[config.mk]
export PLATFORM = asap7
export DESIGN_NAME = kbencode
export DESIGN_NICKNAME = d
export VERILOG_FILES = /design/src/rtl/kbencode.sv
export SDC_FILE = /design/constraint.sdc
export NUM_CORES = 1
export LEC_CHECK = 0
export BUFFER_PORTS_ARGS = -buffer_cell BUFx3_ASAP7_75t_R
export CAP_MARGIN = 20
export CORE_ASPECT_RATIO = 0.9
export CORE_UTILIZATION = 45
export CORNER = TC
export DETAILED_ROUTE_END_ITERATION = 7
export GPL_ROUTABILITY_DRIVEN = 0
export PLACE_DENSITY = 0.74
export SETUP_SLACK_MARGIN = 20.0
export SLEW_MARGIN = 20
export SYNTH_ARGS = -nofsm -noshare
export SYNTH_HDL_FRONTEND = slang
export SYNTH_SLANG_ARGS = --single-unit
[constraint.sdc]
# times in ps, capacitances in fF
create_clock -name i_clk -period 305 [get_ports i_clk]
set_input_delay 15.25 -clock i_clk [delete_from_list [all_inputs] [get_ports i_clk]]
set_output_delay 15.25 -clock i_clk [all_outputs]
set_load 2 [all_outputs]
[src/rtl/kbencode.sv]
// kbencode: console keyboard encoder. Turns key strokes into EBCDIC bytes,
// sequencing shift-change, carrier-return and character cycles.
// Ports: i_clk, i_reset (sync, active-high); key inputs i_key_strobe,
// i_key_code[5:0], i_shift_key, i_return_key, i_lock; channel handshake
// i_data_ack / o_data_reg[7:0], o_data_valid; status o_ready,
// o_cycle_time, o_shift_change, o_case_latch, o_carrier_return_latch,
// o_overrun, o_error.
// Build option: define KBENCODE_TYPEAHEAD_EN for a one-entry typeahead buffer.
module kbencode #(
    parameter int CYCLE_LEN = 3
) (
    input  logic       i_clk,
    input  logic       i_reset,
    input  logic       i_key_strobe,
    input  logic [5:0] i_key_code,
    input  logic       i_shift_key,
    input  logic       i_return_key,
    input  logic       i_lock,
    input  logic       i_data_ack,
    output logic [7:0] o_data_reg,
    output logic       o_data_valid,
    output logic       o_ready,
    output logic       o_cycle_time,
    output logic       o_shift_change,
    output logic       o_case_latch,
    output logic       o_carrier_return_latch,
    output logic       o_overrun,
    output logic       o_error
);

    localparam int CW = $clog2(2 * CYCLE_LEN + 1);
    localparam logic [CW-1:0] LD1 = CW'(CYCLE_LEN - 1);
    localparam logic [CW-1:0] LD2 = CW'(2 * CYCLE_LEN - 1);
    localparam logic [5:0] NL_CODE = 6'd37;

    typedef enum logic [1:0] {IDLE, SHIFT, CYCLE, HOLD} state_t;

    state_t        state;
    logic [CW-1:0] cnt;
    logic [5:0]    code_q;
    logic          nl_q;

    logic [5:0] in_code;
    logic       in_stroke;
    logic       in_valid;
    logic       go_idle;
    logic       go_buf;
    logic       go;
    logic [5:0] go_code;
    logic       go_shift;
    logic       go_nl;

`ifdef KBENCODE_TYPEAHEAD_EN
    logic       buf_v;
    logic [5:0] buf_code;
    logic       buf_shift;
`endif

    function automatic logic [7:0] enc(input logic [5:0] c, input logic up);
        logic [7:0] b;
        b = 8'h00;
        if (c <= 6'd8)
            b = 8'h81 + 8'(c);
        else if (c <= 6'd17)
            b = 8'h91 + 8'(c - 6'd9);
        else if (c <= 6'd25)
            b = 8'hA2 + 8'(c - 6'd18);
        else if (c <= 6'd35)
            b = 8'hF0 + 8'(c - 6'd26);
        else if (c == 6'd36)
            b = 8'h40;
        else if (c == NL_CODE)
            b = 8'h15;
        // Only letters have an upper-case form.
        if (up && c <= 6'd25)
            b = b | 8'h40;
        return b;
    endfunction

    always_comb begin
        // Carrier return takes priority over any simultaneous key code.
        in_code   = i_return_key ? NL_CODE : i_key_code;
        in_stroke = i_key_strobe | i_return_key;
        in_valid  = in_code <= NL_CODE;
        go_idle   = (state == IDLE) && in_stroke && !i_lock && in_valid;
`ifdef KBENCODE_TYPEAHEAD_EN
        go_buf    = (state == HOLD) && i_data_ack && buf_v;
        go_code   = go_buf ? buf_code : in_code;
        go_shift  = go_buf ? buf_shift : i_shift_key;
`else
        go_buf    = 1'b0;
        go_code   = in_code;
        go_shift  = i_shift_key;
`endif
        go        = go_idle | go_buf;
        go_nl     = go_code == NL_CODE;
    end

    always_ff @(posedge i_clk) begin
        if (i_reset) begin
            state                  <= IDLE;
            cnt                    <= '0;
            code_q                 <= '0;
            nl_q                   <= 1'b0;
            o_data_reg             <= 8'h00;
            o_data_valid           <= 1'b0;
            o_ready                <= 1'b1;
            o_cycle_time           <= 1'b0;
            o_shift_change         <= 1'b0;
            o_case_latch           <= 1'b0;
            o_carrier_return_latch <= 1'b0;
            o_overrun              <= 1'b0;
            o_error                <= 1'b0;
`ifdef KBENCODE_TYPEAHEAD_EN
            buf_v                  <= 1'b0;
            buf_code               <= '0;
            buf_shift              <= 1'b0;
`endif
        end else begin
            o_overrun <= 1'b0;
            o_error   <= 1'b0;

            case (state)
                IDLE: begin
                    if (in_stroke && !i_lock && !in_valid)
                        o_error <= 1'b1;
                end
                SHIFT: begin
                    if (cnt == '0) begin
                        state                  <= CYCLE;
                        o_case_latch           <= ~o_case_latch;
                        o_shift_change         <= 1'b0;
                        o_cycle_time           <= 1'b1;
                        o_carrier_return_latch <= nl_q;
                        cnt                    <= nl_q ? LD2 : LD1;
                    end else begin
                        cnt <= cnt - 1'b1;
                    end
                end
                CYCLE: begin
                    if (cnt == '0) begin
                        state                  <= HOLD;
                        // Case latch already reflects any shift cycle.
                        o_data_reg             <= enc(code_q, o_case_latch);
                        o_data_valid           <= 1'b1;
                        o_cycle_time           <= 1'b0;
                        o_carrier_return_latch <= 1'b0;
                    end else begin
                        cnt <= cnt - 1'b1;
                    end
                end
                HOLD: begin
                    if (i_data_ack) begin
                        state        <= IDLE;
                        o_data_valid <= 1'b0;
                        o_ready      <= 1'b1;
                    end
                end
                default: state <= IDLE;
            endcase

            // Strokes arriving while busy.
            if (state != IDLE && in_stroke && !i_lock) begin
`ifdef KBENCODE_TYPEAHEAD_EN
                if (buf_v) begin
                    o_overrun <= 1'b1;
                end else if (!in_valid) begin
                    o_error <= 1'b1;
                end else begin
                    buf_v     <= 1'b1;
                    buf_code  <= in_code;
                    buf_shift <= i_shift_key;
                end
`else
                o_overrun <= 1'b1;
`endif
            end

`ifdef KBENCODE_TYPEAHEAD_EN
            if (go_buf)
                buf_v <= 1'b0;
`endif

            // Stroke start overrides the idle/hold transitions above.
            if (go) begin
                code_q  <= go_code;
                nl_q    <= go_nl;
                o_ready <= 1'b0;
                if (go_shift != o_case_latch) begin
                    state          <= SHIFT;
                    o_shift_change <= 1'b1;
                    cnt            <= LD1;
                end else begin
                    state                  <= CYCLE;
                    o_cycle_time           <= 1'b1;
                    o_carrier_return_latch <= go_nl;
                    cnt                    <= go_nl ? LD2 : LD1;
                end
            end
        end
    end

endmodule

==> results of run 1 <==
==> cells by family (layout without fill, tap and decap cells) <==
family,after synthesis,in the layout,share of synthesized area (%)
AND/OR/NAND/NOR,61,61,22.4
flip-flops,28,28,33.1
AO/OA/AOI/OAI,69,69,30.3
XOR/XNOR,5,5,3.25
buffers and inverters,50,82,10.9
==> worst max-delay path by stage <==
stage,startpoint,to
floorplan,state[1],cnt[2]
global placement,state[0],cnt[1]
detailed placement,state[0],cnt[2]
CTS,state[0],cnt[2]
global route,state[0],cnt[2]
finish,state[0],cnt[2]
==> metrics by stage <==
stage	std cells	setup slack, ps	hold slack, ps	total power, uW	instance area [um2]
after floorplan	213	50.8	25.2	451	24.6
after global placement	283	51.7	38.8	498	27.9
after detailed placement	283	47.4	39.2	500	27.9
after CTS	293	45.8	0.867	547	28.6
after global routing	295	37.5	0.101	567	28.8
final	295	42.4	2.22	547	28.8
==> cell usage in the layout, fill, tap and decap left out <==
master | synthesis | layout
AND4x2 | 3 | 3
AND3x1 | 10 | 10
AOI211x1 | 2 | 2
DFFHQNx1 | 28 | 28
AO22x1 | 4 | 4
XOR2x2 | 2 | 2
OR3x1 | 13 | 13
BUFx3 | 1 | 32
AO21x1 | 25 | 25
NOR2x1 | 9 | 9
OA211x2 | 14 | 14
AND2x2 | 12 | 12
INVx1 | 38 | 38
OA21x2 | 10 | 10
AOI22x1 | 2 | 2
AO221x1 | 2 | 2
AND2x4 | 1 | 1
OAI21x1 | 2 | 2
AO32x1 | 4 | 4
BUFx4f | 0 | 1
BUFx2 | 9 | 11
AOI21x1 | 4 | 4
XNOR2x2 | 3 | 3
NAND2x1 | 6 | 6
OR2x2 | 5 | 5
AND4x1 | 2 | 2
==> metal layers <==
layer / track usage, % / up-vias / routed length, um
M1: - / 788 / -
M2: 15.7 / 963 / 196
M3: 11.2 / 134 / 187
M4: 1.68 / 10 / 44
M5: 2.15 / 0 / 10
M6: 0 / 0 / 0
M7: 0 / - / 0
==> worst max-delay path, cell delays in order, from the launching register on <==
cell,delay (ps)
DFFHQNx1,85
INVx1,30
AND2x2,29
AO21x1,32
OA211x2,45
AOI21x1,13
AND2x2,21
==> area by class of cell <==
type / count / share of cell area, %
repair buffers: 40 / 11.8
clock buffers: 4 / 1.17
inverters: 38 / 5.78
well taps: 50 / 5.07
flip-flops and latches: 28 / 28.4
multi-input cells: 135 / 47.9
==> power by group through the flow <==
| stage | sequential, uW | combinational, uW | clock (uW) |
|---|---|---|---|
| floorplan | 195 | 256 | 0 |
| finish | 196 | 302 | 49.3 |
| global route | 198 | 315 | 53.5 |
| CTS | 195 | 301 | 50.1 |
| detailed placement | 201 | 298 | 0 |
| global placement | 201 | 297 | 0 |
==> run summary, run 1 <==
outcome - complete, no violations
top post-synthesis cells by area - DFFHQNx1, AO21x1, INVx1
Core ar. - 52.1 um2
Hold Buf Count CTS - 6
leading register cell type out of synthesis - DFFHQNx1
Util after Layout - 55.2%
final period demand of the worst path - 263 ps
Worst-Margin Slew - 130 ps
wirelength, routed - 438 um
IO buf count - 28
ANT nets after route - 0
sequential power share - 35.8%
I/O Pins - 29
Clk pwr share - 9.0%
Starting DRT DRC Count - 70
max-slew violations - 0
CTS tree - built
Layout area overhead - 16.8%
Comb power frac - 55.2%
post-synth top area cell - DFFHQNx1
cts bufs inserted - 3
Int Pwr - 343 uW
WHS Endpoint - state[1]
final number of hold-violating endpoints - 0
drt pass-1 iters - 4
skew final - 4.44 ps
H-tree depth - 1
cts repair resizes - 0
number of antenna diodes - 0
Mapped Nets - 226
remaining global-route overflow - 0
fillcell total - 292
DP Wirelength - 328 um
CP endpoint kind - flip-flop
first-pass GRT wire length - 741 um
Slew Limit Headroom - 59.5%
Die ar. - 88.4 um2
Total Nets Final - 259
Setup Viol. Count Final - 0
multi-input logic area - 13.8 um2
PD cells - 19,000 nW/um2
Leak Pwr - 0.0268 uW
startpoint class of the critical path - flip-flop
Ys Warns - 1
Data required, critical path - 352 ps
WP data arrival - 309 ps
Initial Util - 47.3%
worst-skew pair later-pin latency - 53 ps
RSZ-0062 raised after global routing - false
Peak Freq - 3810 MHz
RR Startpoint - state[0]
critical path class - flip-flop to flip-flop
chip width - 9.80 um
Reg2Reg Depth - 6
maximum root-to-sink buffer count - 2
critical hold path startpoint - i_data_ack
sequential fraction of the synthesis area - 33.1%
largest net degree at the start of global routing - 22
Fin Setup TNS - 0 ps
period utilisation layout - 86.1%
Async S/R FF share, synth - 0%
end of the worst register-to-register path - cnt[2]
IR drop worst, VDD - 0.00337 V
layout cell share with drive strength beyond 1 - 38.4%
DR vias - 1,895
worst-path fanout max - 8
count leader, synth - INVx1
post-synthesis area per instance - 0.116 um2
cell row count - 25
worst hold path cell count - 4
vias in the first global route - 1,685
vias per cell - 6.42
NetSw - 204 uW
Synth cell types - 26
flops & latches, synth - 28
Sequential cell area - 8.16 um2
Commonest cells post-synth - INVx1, DFFHQNx1, AO21x1
clock sink count - 28
worst hold path class - input pin to flip-flop
DR WL/cell - 1.48 um
CTS root buffer - BUFx2
clk slew on worst S/H paths - 48 ps
R2R Setup Slk - 42 ps
Syn Std Cell Area - 24.6 um2
GRT Resource Usage Total - 6.32%
Sw Share - 37.3%
Post-CTS Setup Inserts - 0
max reg flops - 8
DRC violations left - 0
post-synthesis cell count - 213
Die Height - 9.02 um
top-area cell type share of the netlist area - 33.1%
max cap viols - 0
Note: power is estimated with default switching activity, not from simulation.
==> inputs of run 2 (changes only) <==
BUFFER_PORTS_ARGS = unset   (was -buffer_cell BUFx3_ASAP7_75t_R)
DONT_BUFFER_PORTS = 1   (was unset)
PLACE_DENSITY = 0.69   (was 0.74)
==> run summary, run 2 (same netlist as run 1, synthesis figures left out) <==
placed cell count - 255 (-9.9%)
Util after Layout - 52.1% (-3.2 points)
Post-CTS Setup Inserts - 0 (unchanged)
Starting DRT DRC Count - 53 (-24%)
Layout area overhead - 10.1%
H-tree depth - 1 (unchanged)
remaining global-route overflow - 0 (unchanged)
IR drop worst, VDD - 0.00337 V (+0.16%)
chip width - 9.80 um (unchanged)
vias per cell - 6.53 (+1.6%)
M2 GRT Util - 16.3% (+0.62 points)
WHS Endpoint - code_q[1]
Comb power frac - 51.9% (-3.3 points)
layout cell share with drive strength beyond 1 - 33.8% (-4.6 points)
CP Cell Sequence - AND4x2, NAND2x1, OR3x1, BUFx2, OA21x2, NOR2x1
worst-skew pair later-pin latency - 51 ps (about the same)
Tot Pwr - 518 uW (-5.3%)
Core ar. - 52.1 um2 (unchanged)
DR WL/cell - 1.63 um (+9.5%)
most frequent cells in the layout - INVx1, DFFHQNx1, AO21x1
GRT busiest layer - M2
worst-path fanout max - 8 (unchanged)
first-pass GRT wire length - 731 um (-1.3%)
max-slew violations - 0 (unchanged)
Fin Setup TNS - 0 ps (unchanged)
Data required, critical path - 346 ps (-6 ps)
clk slew on worst S/H paths - 48 ps (about the same)
drt pass-1 iters - 4 (unchanged)
outcome - complete, no violations
RSZ-0062 raised after global routing - false
Peak Freq - 3850 MHz (+1.0%)
number of antenna diodes - 0 (unchanged)
DRC violations left - 0 (unchanged)
Clk pwr share - 9.5% (+0.5 points)
skew final - 4.20 ps (-0.230 ps)
fillcell total - 268 (-8.2%)
RR Startpoint - state[1]
Leak Pwr - 0.0237 uW (-12%)
CP startpoint - state[1]
NetSw - 196 uW (-3.6%)
WL M3 - 180 um (-3.7%)
worst hold path cell count - 5 (+1)
ANT nets after route - 0 (unchanged)
GRT Resource Usage Total - 6.40% (+0.080 points)
period utilisation layout - 85.2% (-0.87 points)
Reg2Reg Depth - 6 (unchanged)
CTS root buffer - BUFx2
CP delay by family, top - simple AND/OR/NAND/NOR gates
commonest non-fill, non-tap cell in the layout - INVx1
IO buf count - 0 (-100%)
Die Height - 9.02 um (unchanged)
final period demand of the worst path - 260 ps (-2.65 ps)
M2 wire length - 214 um (+9.2%)
Setup Viol. Count Final - 0 (unchanged)
CTS tree - built
vias in the first global route - 1,585 (-5.9%)
routed wl M4 - 51 um (+16%)
Slew Limit Headroom - 57.1% (-2.4 points)
Bufs and invs on worst path - 1 (unchanged)
critical path class - flip-flop to flip-flop
Sw Share - 38.0% (+0.66 points)
Slowest cell on crit path - DFFHQNx1
Worst-Margin Slew - 137 ps (+7.71 ps)
M4 Use GR - 2.27% (+0.59 points)
I/O Pins - 29 (unchanged)
critical hold path startpoint - i_key_code[1]
max cap viols - 0 (unchanged)
Int Pwr - 321 uW (-6.3%)
Crit path largest cell delay - 85 ps (about the same)
max reg flops - 8 (unchanged)
wirelength, routed - 452 um (+3.2%)
clock sink count - 28 (unchanged)
cts repair resizes - 0 (unchanged)
GRT M3 Usage - 10.9% (-0.33 points)
R2R Setup Slk - 45 ps (+3 ps)
largest net degree at the start of global routing - 22 (unchanged)
CP endpoint kind - flip-flop
Die ar. - 88.4 um2 (unchanged)
final number of hold-violating endpoints - 0 (unchanged)
final std cells w/o fill - 278 (-5.8%)
cell row count - 25 (unchanged)
maximum root-to-sink buffer count - 2 (unchanged)
PD cells - 19,100 nW/um2 (+0.43%)
worst hold path class - input pin to flip-flop
dpl cell area - 25.4 um2 (-8.8%)
DR vias - 1,814 (-4.3%)
sequential power share - 38.6% (+2.8 points)
DP Wirelength - 330 um (+0.58%)
WP data arrival - 301 ps (-9 ps)
Total Nets Final - 242 (-6.6%)
Design Area, Final - 27.1 um2 (-5.7%)
Initial Util - 47.3% (unchanged)
cts bufs inserted - 3 (unchanged)
startpoint class of the critical path - flip-flop
end of the worst register-to-register path - code_q[1]
==> run 2: cell types whose count changed in the layout (fill, tap and decap cells not counted) <==
cell   delta
BUFx3    -28
BUFx2    +11
==> run 2: cell type report <==
| type | instances | area (um2) | share of cell area [%] |
|---|---|---|---|
| Multi-Input combinational cell | 135 | 13.8 | 50.8 |
| Inverter | 38 | 1.66 | 6.13 |
| Clock buffer | 4 | 0.335 | 1.24 |
| Tap cell | 50 | 1.46 | 5.37 |
| Sequential cell | 28 | 8.16 | 30.1 |
| Timing Repair Buffer | 23 | 1.74 | 6.39 |
==> run 2: worst max-delay path by stage <==
| stage | slack, ps | end | cells after the start |
|---|---|---|---|
| 5_1_grt | 35 | cnt[2] | 6 |
| 2_1_floorplan | 51 | cnt[2] | 6 |
| 6_report | 45 | code_q[1] | 6 |
| 3_3_place_gp | 52 | cnt[1] | 6 |
| 3_5_place_dp | 46 | cnt[1] | 6 |
| 4_1_cts | 46 | cnt[2] | 6 |
==> run 2: timing repair <==
item                                   CTS  global route
hold buffers                            19             0
setup endpoints to repair                0             0
endpoints found under the hold margin   16             0
==> run 2: layer usage <==
layer	vias to the layer above	part of all wire, %
M1	754	-
M2	954	47
M3	101	40
M4	5	11
M5	0	1.3
M6	0	0
M7	-	0
==> run 2: worst reg2reg max path, stage delays in order (launching register included) <==
cell and delay (ps):
DFFHQNx1 85, AND4x2 56, NAND2x1 26, OR3x1 35, BUFx2 20, OA21x2 17, NOR2x1 10
==> run 2: per-stage QoR <==
stage                     hold slack (ps)  worst slack (ps)
after global routing                 3.33              35.4
final                                3.74              45.1
after detailed placement             12.6              45.8
after floorplan                      25.2              50.8
after CTS                           0.672              45.6
after global placement               12.2              51.7
==> run 2: power by group through the flow <==
| stage | clock network, uW | logic [uW] | registers, uW |
|---|---|---|---|
| 2_1_floorplan | 0 | 256 | 195 |
| 3_3_place_gp | 0 | 264 | 205 |
| 3_5_place_dp | 0 | 263 | 206 |
| 4_1_cts | 50.0 | 270 | 200 |
| 5_1_grt | 52.7 | 283 | 202 |
| 6_report | 49.0 | 269 | 200 |
